<file path="config.mk">
export PLATFORM = asap7
export DESIGN_NAME = hazard_scoreboard
export DESIGN_NICKNAME = d
export VERILOG_FILES = /design/src/rtl/cpu_pkg.sv /design/src/rtl/hazard_countdown.sv /design/src/rtl/hazard_scoreboard.sv
export SDC_FILE = /design/constraint.sdc
export NUM_CORES = 1
export LEC_CHECK = 0
export BUFFER_PORTS_ARGS = -buffer_cell BUFx2_ASAP7_75t_R
export CORE_ASPECT_RATIO = 0.75
export CORE_MARGIN = 1.5
export CORE_UTILIZATION = 54
export CORNER = BC
export CTS_CLUSTER_SIZE = 16
export DETAILED_ROUTE_END_ITERATION = 12
export PLACE_DENSITY = 0.87
export RECOVER_POWER = 25
export SYNTH_ARGS = -nofsm -noshare
export SYNTH_HDL_FRONTEND = slang
export SYNTH_SLANG_ARGS = --single-unit
</file>
<file path="constraint.sdc">
# times in ps, capacitances in fF
create_clock -name clk_i -period 420 [get_ports clk_i]
set_input_delay 21 -clock clk_i [delete_from_list [all_inputs] [get_ports clk_i]]
set_output_delay 21 -clock clk_i [all_outputs]
set_load 5 [all_outputs]
</file>
<file path="src/rtl/cpu_pkg.sv">
// Shared pipeline constants for the ID-stage hazard logic.
//   - Instruction field positions for the rs/rt source operands.
//   - The hard-wired zero register, which can never carry a hazard.
//   - Default latencies and counter width used by hazard_scoreboard.
package cpu_pkg;

    localparam int RS_MSB = 25;
    localparam int RS_LSB = 21;
    localparam int RT_MSB = 20;
    localparam int RT_LSB = 16;

    localparam int REG_ZERO = 0;

    localparam int DEF_LOAD_LAT = 1;
    localparam int DEF_MD_LAT   = 4;
    localparam int DEF_CNT_W    = 16;

endpackage

</file>
<file path="src/rtl/hazard_countdown.sv">
// Loadable down-counter that reports busy while its count is non-zero.
//   clk_i       clock, rising edge
//   rst_n_i     asynchronous active-low reset, clears the count
//   load_i      load load_val_i (wins over decrement)
//   load_val_i  value to load
//   en_i        decrement enable; the count stops at zero
//   busy_o      count is non-zero
module hazard_countdown #(
    parameter int W = 4
) (
    input  logic         clk_i,
    input  logic         rst_n_i,
    input  logic         load_i,
    input  logic [W-1:0] load_val_i,
    input  logic         en_i,
    output logic         busy_o
);

    logic [W-1:0] cnt;

    always_ff @(posedge clk_i or negedge rst_n_i) begin
        if (!rst_n_i) begin
            cnt <= '0;
        end else if (load_i) begin
            cnt <= load_val_i;
        end else if (en_i && (cnt != '0)) begin
            cnt <= cnt - W'(1);
        end
    end

    assign busy_o = (cnt != '0);

endmodule

</file>
<file path="src/rtl/hazard_scoreboard.sv">
// ID-stage hazard scoreboard: load-use stalls with a configurable stall
// length, plus a single-entry scoreboard for a multi-cycle mul/div unit.
//   clk_i, rst_n_i        clock / asynchronous active-low reset
//   instruction_i         IF/ID instruction (rs, rt fields)
//   id_uses_rs_i/_rt_i    ID instruction actually reads rs / rt
//   id_ex_rt_addr_i       destination of the instruction in ID/EX
//   id_ex_mem_read_i      ID/EX instruction is a load
//   md_issue_i, md_dst_i  mul/div issued from ID and its destination
//   dmem_busy_i           data memory miss, whole pipeline frozen
//   branch_taken_i        branch resolved taken in ID
//   stall_o               hold PC and IF/ID
//   bubble_o              zero ID/EX control
//   flush_o               squash IF/ID
//   md_busy_o             mul/div result pending
//   stall_count_o         saturating count of stalled cycles
module hazard_scoreboard
    import cpu_pkg::*;
#(
    parameter int REG_AW   = 5,
    parameter int LOAD_LAT = DEF_LOAD_LAT,
    parameter int MD_LAT   = DEF_MD_LAT,
    parameter int CNT_W    = DEF_CNT_W
) (
    input  logic              clk_i,
    input  logic              rst_n_i,
    input  logic [31:0]       instruction_i,
    input  logic              id_uses_rs_i,
    input  logic              id_uses_rt_i,
    input  logic [REG_AW-1:0] id_ex_rt_addr_i,
    input  logic              id_ex_mem_read_i,
    input  logic              md_issue_i,
    input  logic [REG_AW-1:0] md_dst_i,
    input  logic              dmem_busy_i,
    input  logic              branch_taken_i,
    output logic              stall_o,
    output logic              bubble_o,
    output logic              flush_o,
    output logic              md_busy_o,
    output logic [CNT_W-1:0]  stall_count_o
);

    localparam int LW = $clog2(LOAD_LAT + 1);
    localparam int MW = $clog2(MD_LAT + 1);

    logic [REG_AW-1:0] rs_addr;
    logic [REG_AW-1:0] rt_addr;
    logic [REG_AW-1:0] md_dst;
    logic              lu;
    logic              lu_hold;
    logic              md_pending;
    logic              md_data_hz;
    logic              md_struct_hz;
    logic              hz;
    logic              md_accept;
    logic              unused_instr_bits;

    // True when the ID instruction reads register a; register 0 never matches.
    function automatic logic id_reads(input logic [REG_AW-1:0] a,
                                      input logic [REG_AW-1:0] rs,
                                      input logic [REG_AW-1:0] rt,
                                      input logic              use_rs,
                                      input logic              use_rt);
        return (a != REG_AW'(REG_ZERO)) &&
               ((use_rs && (rs == a)) || (use_rt && (rt == a)));
    endfunction

    assign rs_addr = REG_AW'(instruction_i[RS_MSB:RS_LSB]);
    assign rt_addr = REG_AW'(instruction_i[RT_MSB:RT_LSB]);
    assign unused_instr_bits = ^{instruction_i[31:26], instruction_i[15:0]};

    assign lu = id_ex_mem_read_i &&
                id_reads(id_ex_rt_addr_i, rs_addr, rt_addr, id_uses_rs_i, id_uses_rt_i);

    assign md_data_hz = md_pending &&
                        id_reads(md_dst, rs_addr, rt_addr, id_uses_rs_i, id_uses_rt_i);
    assign md_struct_hz = md_issue_i && md_pending;

    assign hz        = lu || lu_hold || md_data_hz || md_struct_hz;
    assign stall_o   = hz || dmem_busy_i;
    // During a memory freeze every stage holds, so nothing may be bubbled.
    assign bubble_o  = hz && !dmem_busy_i;
    assign flush_o   = branch_taken_i && !stall_o;
    assign md_busy_o = md_pending;
    assign md_accept = md_issue_i && !stall_o;

    // The hazard cycle itself is the first stall cycle; the counter supplies
    // the remaining LOAD_LAT-1, paused while memory is frozen.
    hazard_countdown #(.W(LW)) u_load_cnt (
        .clk_i      (clk_i),
        .rst_n_i    (rst_n_i),
        .load_i     (lu),
        .load_val_i (LW'(LOAD_LAT - 1)),
        .en_i       (!dmem_busy_i),
        .busy_o     (lu_hold)
    );

    // The mul/div unit runs independently of the pipeline, so it always counts.
    hazard_countdown #(.W(MW)) u_md_cnt (
        .clk_i      (clk_i),
        .rst_n_i    (rst_n_i),
        .load_i     (md_accept),
        .load_val_i (MW'(MD_LAT)),
        .en_i       (1'b1),
        .busy_o     (md_pending)
    );

    always_ff @(posedge clk_i or negedge rst_n_i) begin
        if (!rst_n_i) begin
            md_dst <= '0;
        end else if (md_accept) begin
            md_dst <= md_dst_i;
        end
    end

    always_ff @(posedge clk_i or negedge rst_n_i) begin
        if (!rst_n_i) begin
            stall_count_o <= '0;
        end else if (stall_o && (stall_count_o != '1)) begin
            stall_count_o <= stall_count_o + CNT_W'(1);
        end
    end

endmodule

</file>
==> impl_metrics.yaml, run 1 <==
status:
  status: "complete, no violations"
pwr:
  power_density_mw_per_mm2: 14210
  ir_worst_vdd_uv: 3209
  power_leakage_nw: 15.07
timing:
  hold_violations: 0
  slew-limit-headroom_pct: 73.91
  layout_min_cycle_time_ps: 284.2
  setup_ws_ps: 135.8
  period_share_pct: 67.66
  skew_ps: 2.911
  setup_viol: 0
  slew_violations: 0
  worstMarginPinSlew_ps: 83.48
  tns_ps: 0
  clock.fmax_mhz: 3519
  holdWs_ps: 2.252
  rsz0062_at_grt: "no"
floorplan:
  die_h_um: 8.626
  core-area_um2: 40.24
  die-area_um2: 90.58
  num_rows: 20
  initial_core_util_pct: 56.63
  die_width_um: 10.50
  io_pins: 70
final_layout:
  final_cell_mix: "BUFx2, INVx1, DFFASRHQNx1, TIEHIx1, XNOR2x2"
  mostFrequentLayoutCell: "BUFx2"
  nets: 277
  diodes: 0
  instances_no_fill: 266
  area_growth_pct: 24.76
  nFillCells: 210
  final_layout_size_suffix_gt1_share_pct: 41.59
setup_path:
  worstRegToRegCells: 7
  critPathKind: "reg2reg"
  cp-endpoint: "stall_count_o[3]$_DFFE_PN0P_"
  worstSetupEndpointType: "flip-flop"
  cp.arrival_ps: 309
  critPathRequiredTime_ps: 445
  cp_max_fo: 11
  worstReg2RegStart: "stall_count_o[0]$_DFFE_PN0P_"
  reg2reg_to: "stall_count_o[3]$_DFFE_PN0P_"
  r2r_slack_ps: 136
  start_kind: "flip-flop"
  critical_path.startpoint: "stall_count_o[0]$_DFFE_PN0P_"
grt:
  gr-total-overflow: 0
  grt_pass1_vias: 1493
  grt_first_pass_wirelength_um: 708
  grt_usage_pct: 5.968
  grt_max_degree: 26
placed_design:
  gp_congestion: 0.4947
  portBuffers: 47
  dpl.cell_count: 260
  pre_cts_ws_ps: 143.1
  hpwlAfterDp_um: 369.6
yosys:
  synth-compound-area-share_pct: 8.637
  syn-instance-count: 154
  yosys_warnings: 1
  synth.avg_cell_area_um2: 0.1480
  synth_area_leaders: "DFFASRHQNx1, XNOR2x2, XOR2x2"
  synth-xor-area-share_pct: 22.65
  synth_top_area_share_pct: 41.59
  yosysTopAreaCell: "DFFASRHQNx1"
  synth_comb_area_leader: "XOR/XNOR gates"
  syn_area_um2: 22.79
  synthAdderAreaFrac_pct: 0
  synth.distinct_cells: 26
  synth-simple-area-share_pct: 20.22
  seq_area_frac_synth_pct: 41.59
  ys_seq_elements: 25
cts:
  clock-sinks: 25
  cts_tree: "built"
  cts-root-buf: "BUFx2"
  h-tree-depth: 1
  cts-buffers-inserted: 3
  post_cts_resized: 0
  clk_pin_slew_ps: 29
  cts_buffer_depth: 2
  clock_latency_ps: 36
route:
  drt-vias-per-instance: 6.297
  drt-wirelength-per-cell_um: 1.684
  drt-pass1-iter-count: 4
  remaining_drc_errors: 0
  drt_iter0_markers: 10
  vias: 1675
  antenna_left: 0
  drt-total-wl_um: 448
worst_hold_path:
  hp-class: "in2async"
flow_run:
  maxCapViolCount: 0
==> cells by family (layout without fill, tap and decap cells) <==
group,Yosys count,count (layout)
xor+xnor,32,32
compound gates,18,18
buf+inv,30,78
flops,25,25
simple gates,48,48
other cells,1,25
==> how the worst min path moves through the flow <==
stage | cells past startpoint | end | slack (ps) | start
after global routing | 3 | md_dst[4]$_DFFE_PN0P_ | 1 | md_dst_i[4]
after detailed placement | 1 | stall_count_o[14]$_DFFE_PN0P_ | 35 | rst_n_i
after global placement | 1 | stall_count_o[3]$_DFFE_PN0P_ | 35 | rst_n_i
after floorplan | 0 | md_dst[0]$_DFFE_PN0P_ | 4 | rst_n_i
final | 2 | stall_count_o[3]$_DFFE_PN0P_ | 2 | rst_n_i
after CTS | 3 | md_dst[4]$_DFFE_PN0P_ | 2 | md_dst_i[4]
==> stage by stage <==
| stage | instance area, um^2 | total power, mW | util (%) |
|---|---|---|---|
| after CTS | 28.43 | 0.4048 | 70.65 |
| after floorplan | 23.84 | 0.3237 | - |
| final | 28.43 | 0.4040 | 70.65 |
| after global placement | 27.99 | 0.3655 | 69.57 |
| after global routing | 28.43 | 0.4163 | 70.65 |
| after detailed placement | 27.99 | 0.3676 | 69.57 |
==> power by group <==
group	total, mW	leakage [nW]	switching (mW)	internal (mW)
Sequential	0.152	2.86	0.0310	0.121
Combinational	0.213	12.0	0.103	0.110
Clock	0.0391	0.174	0.0263	0.0128
==> synth_stat cells <==
cell	count
DFFASRHQNx1	25
INVx1	25
XNOR2x2	20
XOR2x2	10
AND3x1	8
OR4x1	8
AO21x1	6
OR3x1	6
AND2x2	5
AND4x1	5
NAND2x1	5
OR5x1	5
BUFx2	4
NOR2x1	4
OA21x2	3
AO32x1	2
AOI21x1	2
OAI21x1	2
XNOR2x1	2
AOI211x1	1
AOI22x1	1
BUFx6f	1
NOR2x2	1
OA211x2	1
OR3x2	1
TIEHIx1	1
==> metal layers <==
layer / vias up / track usage [%] / wire [um]
M1: 626 / - / -
M2: 906 / 13.54 / 167
M3: 102 / 11.22 / 208
M4: 41 / 1.909 / 40
M5: 0 / 2.650 / 31
M6: 0 / 0 / 0
M7: - / 0 / 0
==> timing repair <==
item | in CTS | in global routing
setup buffers | 0 | 0
endpoints found under the hold margin | 26 | 0
hold buffers | 2 | 0
==> final cells by class <==
cell class	instances	area, um^2	area share (%)
clock buffer	4	0.2916	1.026
inverter	25	1.094	3.846
multi-input combinational	98	11.74	41.28
sequential	25	9.477	33.33
tap	40	1.166	4.103
tie	25	1.094	3.846
timing repair buffer	49	3.572	12.56
==> critical path, stage by stage (launching register included) <==
cell	delay, ps
DFFASRHQNx1	62
OR4x1	37
OR3x1	30
OR5x1	42
OR3x2	34
NOR2x2	20
OR5x1	24
XNOR2x2	21
==> flip-flops by register name, indices dropped and copies added (netlist names) <==
signal	count
u_md_cnt.cnt	3
u_load_cnt.busy_o	1
stall_count_o	16
md_dst	5
No activity file was read; power rests on OpenSTA's default activity.
==> run 2: changes to the inputs <==
CORE_UTILIZATION = 50   (was 54)
PLACE_DENSITY = 0.81   (was 0.87)
clock period = 270 ps   (was 420 ps; I/O delays follow)
==> run 2 against run 1 <==
  * Total power up 60%
  * Worst setup slack worse by 130 ps
  * Count of clock-buffer cells in the layout unchanged
  * Largest cell class unchanged
  * Highest routed layer unchanged
==> impl_metrics.yaml, run 2 (synthesis results as in run 1) <==
status:
  status: "complete, no violations"
grt:
  grt_first_pass_wirelength_um: 705
  gr-total-overflow: 0
  grt_max_degree: 26
  grt_pass1_vias: 1523
  grt_usage_pct: 5.831
final_layout:
  top_register: "stall_count_o"
  mostFrequentLayoutCell: "BUFx2"
  final_cell_mix: "BUFx2, INVx1, DFFASRHQNx1, TIEHIx1, XNOR2x2"
  nFillCells: 257
  nets: 290
  layout_top_registers: "stall_count_o x16, md_dst x5, u_md_cnt.cnt x3"
  final_layout_size_suffix_gt1_share_pct: 44.77
  largest_register_ff_count: 16
  area_growth_pct: 30.00
  diodes: 0
timing:
  layout_min_cycle_time_ps: 260.3
  worstMarginPinSlew_ps: 78.52
  clock.fmax_mhz: 3841
  rsz0062_at_grt: "no"
  setup_viol: 0
  slew-limit-headroom_pct: 75.46
  period_share_pct: 96.42
  skew_ps: 3.353
  hold_violations: 0
  tns_ps: 0
  slew_violations: 0
pwr:
  power_density_mw_per_mm2: 21830
  swShare_pct: 39.13
  p_seq_share_pct: 35.3
  p_total_mw: 0.6468
  p_comb_share_pct: 55.2
  p_switching_mw: 0.2531
  power_leakage_nw: 16.03
  intPower_mw: 0.3937
  clkPwrFrac_pct: 9.4
  ir_worst_vdd_uv: 5271
floorplan:
  core-area_um2: 44.09
  die_width_um: 10.80
  die_h_um: 8.846
  num_rows: 21
  initial_core_util_pct: 51.69
  io_pins: 70
  die-area_um2: 95.49
cts:
  cts_setup_buffers: 0
  clk_pin_slew_ps: 30
  clock-sinks: 25
  cts_tree: "built"
  cts-root-buf: "BUFx2"
  h-tree-depth: 1
  cts_buffer_depth: 2
  cts-buffers-inserted: 3
  clock_latency_ps: 37
placed_design:
  gp_congestion: 0.4988
  hpwlAfterDp_um: 369.4
  portBuffers: 47
route:
  vias: 1668
  drt_iter0_markers: 15
  drt-total-wl_um: 441
  antenna_left: 0
  remaining_drc_errors: 0
  drt-vias-per-instance: 5.936
  drt-pass1-iter-count: 3
  drt-wirelength-per-cell_um: 1.569
setup_path:
  cp_num_buf_inv: 0
  worstReg2RegStart: "stall_count_o[2]$_DFFE_PN0P_"
  cp_max_fo: 11
  start_kind: "flip-flop"
  cp.arrival_ps: 288
  reg2reg_to: "stall_count_o[3]$_DFFE_PN0P_"
  critPathRequiredTime_ps: 297
  r2r_slack_ps: 10
  slowest_stage: "DFFASRHQNx1"
  max_stage_delay_ps: 51
  worstRegToRegCells: 7
  worstSetupEndpointType: "flip-flop"
  critPathKind: "reg2reg"
  cp_common_cell: "OR5x1"
  crit_family: "simple AND/OR/NAND/NOR gates"
  path_cells: "OR4x1, OR3x1, OR5x1, OR3x2, NOR2x2, OR5x1, XNOR2x2"
worst_hold_path:
  worst_hold_path.endpoint: "md_dst[1]$_DFFE_PN0P_"
  hp-start: "md_issue_i"
  hp-class: "in2reg"
  hold_path_depth: 3
flow_run:
  maxCapViolCount: 0
-- run 2: power by group through the flow --
stage	combinational, mW	sequential, mW	clock, mW
2_1_floorplan	0.272	0.231	0
3_3_place_gp	0.352	0.232	0
3_5_place_dp	0.354	0.233	0
4_1_cts	0.357	0.229	0.0617
5_1_grt	0.372	0.232	0.0651
6_report	0.357	0.228	0.0610
-- run 2: routing by layer --
metal / share of wire (%) / vias to the layer above / global-route usage (%) / wire length, um
M1: - / 654 / - / -
M2: 39 / 886 / 14.05 / 170
M3: 41 / 91 / 9.441 / 183
M4: 8.6 / 37 / 1.737 / 38
M5: 11 / 0 / 3.856 / 48
M6: 0 / 0 / 0 / 0
M7: 0 / - / 0 / 0
-- run 2: repair_timing --
item                       in CTS  in global routing
hold endpoints to repair       31                  0
setup endpoints to repair       0                  1
resized for setup               0                  1
hold buffers                   10                  0
-- run 2: worst min-delay path, cell delays in order --
cell and delay (ps):
BUFx2 16, AND3x1 13, AO21x1 12
-- run 2: worst max path at each step --
| stage | to | start | slack [ps] | cells past startpoint |
|---|---|---|---|---|
| floorplan | stall_count_o[13]$_DFFE_PN0P_ | stall_count_o[0]$_DFFE_PN0P_ | 9 | 8 |
| global placement | stall_count_o[3]$_DFFE_PN0P_ | stall_count_o[2]$_DFFE_PN0P_ | 16 | 7 |
| detailed placement | stall_count_o[3]$_DFFE_PN0P_ | stall_count_o[2]$_DFFE_PN0P_ | 15 | 7 |
| CTS | stall_o | md_dst[4]$_DFFE_PN0P_ | 5 | 8 |
| global route | stall_count_o[3]$_DFFE_PN0P_ | stall_count_o[2]$_DFFE_PN0P_ | 4 | 7 |
| finish | stall_count_o[3]$_DFFE_PN0P_ | stall_count_o[2]$_DFFE_PN0P_ | 10 | 7 |
-- run 2: cell type report --
class	instances	area, um^2	area share, %
multi-input cells	98	11.80	39.81
flip-flops and latches	25	9.477	31.99
repair buffers	62	4.651	15.70
well taps	42	1.225	4.134
inverters	25	1.094	3.691
tie cells	25	1.094	3.691
clock buffers	4	0.2916	0.9843
-- run 2: through the flow --
step	hold slack [ps]	utilization [%]	cell area (um^2)	std cells	worst slack (ps)
after floorplan	-3.404	-	23.84	178	8.764
after global placement	27.40	64.75	28.55	267	15.81
after detailed placement	27.23	64.75	28.55	267	15.06
after CTS	1.839	67.06	29.57	281	5.283
after global routing	1.028	67.20	29.63	281	3.649
final	3.349	67.20	29.63	281	9.679
==> run 3: changes to the inputs <==
ABC_AREA = 1   (was unset)
CORE_UTILIZATION = 54   (was 50)
PLACE_DENSITY = 0.83   (was 0.81)
==> run 3 against run 2 <==
  * Routed wire length increased by 31%
  * Global-route usage increased by 0.74 points
  * Non-clock buffer count increased by 2
  * Worst setup slack improved by 8.1 ps
  * Clock power increased by 35%
  * Die area increased by 18%
  * Hold slack got worse by 2.0 ps
  * Final cell count increased by 26%
  * Largest cell class unchanged
==> impl_metrics.yaml, run 3 <==
pwr:
  swShare_pct: 46.01
  p_seq_share_pct: 32.0
  clkPwrFrac_pct: 11.9
  power_density_mw_per_mm2: 17940
  ir_worst_vdd_uv: 6903
  power_leakage_nw: 21.17
  p_switching_mw: 0.3167
  p_comb_share_pct: 56.1
  p_total_mw: 0.6883
  intPower_mw: 0.3716
yosys:
  synth_comb_area_leader: "simple AND/OR/NAND/NOR gates"
  yosysTopAreaCell: "DFFASRHQNx1"
  synth_top_area_share_pct: 30.27
  synthAdderAreaFrac_pct: 0
  synth.avg_cell_area_um2: 0.1429
  syn-instance-count: 219
  ys_seq_elements: 25
  synth.distinct_cells: 25
  synthArstFlopShare_pct: 100.0
  yosys_warnings: 1
  synth-simple-area-share_pct: 33.35
  synth_most_common_cell: "INVx1"
  synth_ff_type: "DFFASRHQNx1"
  synthTopCellsByCount: "INVx1, OAI21x1, NAND2x1, DFFASRHQNx1, XOR2x2"
  synth-compound-area-share_pct: 15.74
  seq_area_frac_synth_pct: 30.27
  synth_area_leaders: "DFFASRHQNx1, OAI21x1, XOR2x2"
  synth-xor-area-share_pct: 13.83
  syn_area_um2: 31.30
floorplan:
  core-area_um2: 54.33
  num_rows: 23
  die_h_um: 9.593
  io_pins: 70
  die_width_um: 11.79
  die-area_um2: 113.1
  initial_core_util_pct: 57.62
worst_hold_path:
  hp-class: "in2reg"
  hp-start: "dmem_busy_i"
placed_design:
  dpl_cell_area_um2: 36.80
  hpwlAfterDp_um: 480.6
  portBuffers: 47
  gp_congestion: 0.5126
  dpl.cell_count: 335
route:
  vias: 2099
  antenna_left: 0
  remaining_drc_errors: 0
  drt-wirelength-per-cell_um: 1.630
  drt-vias-per-instance: 5.929
  drt_iter0_markers: 30
  drt-total-wl_um: 577
  drt-pass1-iter-count: 3
setup_path:
  path_cells: "AND2x2, NOR2x1, NAND2x1, NOR2x1, NAND2x1, AOI21x1, OAI21x1, NAND3x2, BUFx2"
  path_depth: 9
  crit_family: "simple AND/OR/NAND/NOR gates"
  r2r_slack_ps: 23
  cp-endpoint: "stall_o"
  worstSetupEndpointType: "output port"
  critPathKind: "reg2out"
  worstRegToRegCells: 10
  critical_path.startpoint: "md_dst[0]$_DFFE_PN0P_"
  reg2reg_to: "stall_count_o[10]$_DFFE_PN0P_"
  max_stage_delay_ps: 60
  start_kind: "flip-flop"
  cp_max_fo: 7
  critPathRequiredTime_ps: 257
  worstReg2RegStart: "stall_count_o[1]$_DFFE_PN0P_"
  cp_num_buf_inv: 1
  slowest_stage: "DFFASRHQNx1"
  cp.arrival_ps: 239
grt:
  grt_usage_pct: 6.569
  gr-total-overflow: 0
  grt_pass1_vias: 2017
  grt_max_degree: 26
  grt_first_pass_wirelength_um: 949
cts:
  cts_tree: "built"
  clk_pin_slew_ps: 31
  clock_latency_ps: 38
  clock-sinks: 25
  cts_buffer_depth: 2
  cts-root-buf: "BUFx2"
  cts-buffers-inserted: 3
  h-tree-depth: 1
timing:
  hold_violations: 0
  slew-limit-headroom_pct: 74.77
  slew_violations: 0
  worstMarginPinSlew_ps: 80.73
  skew_ps: 4.147
  layout_min_cycle_time_ps: 252.2
  clock.fmax_mhz: 3965
  period_share_pct: 93.41
  tns_ps: 0
  setup_viol: 0
  rsz0062_at_grt: "no"
status:
  status: "complete, no violations"
final_layout:
  diodes: 0
  nFillCells: 308
  instances_no_fill: 354
  top_register: "stall_count_o"
  mostFrequentLayoutCell: "BUFx2"
  largest_register_ff_count: 16
  final_layout_size_suffix_gt1_share_pct: 38.96
  nets: 359
  layout_top_registers: "stall_count_o x16, md_dst x5, u_md_cnt.cnt x3"
  area_growth_pct: 22.54
  utilization_pct: 70.61
  final_cell_mix: "BUFx2, INVx1, OAI21x1, NAND2x1"
  finalInstanceArea_um2: 38.36
flow_run:
  maxCapViolCount: 0
## run 3: changes by cell type after synthesis, sizes merged, moves of 7 or more
cell   change
AOI21      +7
INV       +10
NAND2     +28
NAND3     +13
NOR2      +16
OAI21     +28
OR3        -7
OR4        -7
XNOR2     -14
XOR2       +9
## run 3: power groups by stage
| stage | clock network [mW] | registers (mW) | logic [mW] |
|---|---|---|---|
| 2_1_floorplan | 0 | 0.221 | 0.318 |
| 6_report | 0.0822 | 0.220 | 0.386 |
| 3_5_place_dp | 0 | 0.224 | 0.381 |
| 5_1_grt | 0.0872 | 0.224 | 0.402 |
| 4_1_cts | 0.0842 | 0.221 | 0.386 |
| 3_3_place_gp | 0 | 0.224 | 0.377 |
## run 3: cell type report
type                       instances  area (um^2)  share of cell area, %
clock buffer                       4       0.4520                  1.178
inverter                          35        1.589                  4.143
multi-input combinational        155        19.70                  51.35
sequential                        25        9.477                  24.71
tap                               46        1.341                  3.497
tie                               25        1.094                  2.851
timing repair buffer              64        4.709                  12.28
## run 3: per-layer routing
layer  wire length, um  vias up  track usage [%]
M1                   -      838                -
M2                 217     1109            15.11
M3                 268      117            12.77
M4                  59       35            2.176
M5                  32        0            1.959
M6                   0        0                0
M7                   0        -                0
## run 3: worst min-delay path by stage
stage	to	slack [ps]	cells past startpoint
global route	u_load_cnt.busy_o$_DFFE_PN0P_	0.4	3
detailed placement	stall_count_o[7]$_DFFE_PN0P_	28	1
global placement	stall_count_o[7]$_DFFE_PN0P_	27	1
CTS	u_load_cnt.busy_o$_DFFE_PN0P_	2	3
floorplan	md_dst[0]$_DFFE_PN0P_	-3	0
finish	u_load_cnt.busy_o$_DFFE_PN0P_	1	3
## run 3: kinds of logic after synthesis
group | Yosys count
simple gates | 85
compound gates | 43
other cells | 1
buf+inv | 38
flops | 25
xor+xnor | 27
## run 3: through the flow
stage | hold WS, ps | setup slack [ps]
after global placement | 27.49 | 30.25
final | 1.322 | 17.78
after floorplan | -3.404 | 37.14
after detailed placement | 28.46 | 27.78
after global routing | 0.3510 | 7.349
after CTS | 1.725 | 5.365
## run 3: tightest hold or removal path, delay by kind of cell
kind / cells / cell delay, ps
buffers and inverters: 2 / 26
and+or+nand+nor: 1 / 14
## run 3: repair_timing
action	CTS	global route
gates resized for setup	0	0
endpoints found under the hold margin	32	0
hold buffers	14	0
setup buffers	0	1
setup endpoints to repair	0	1
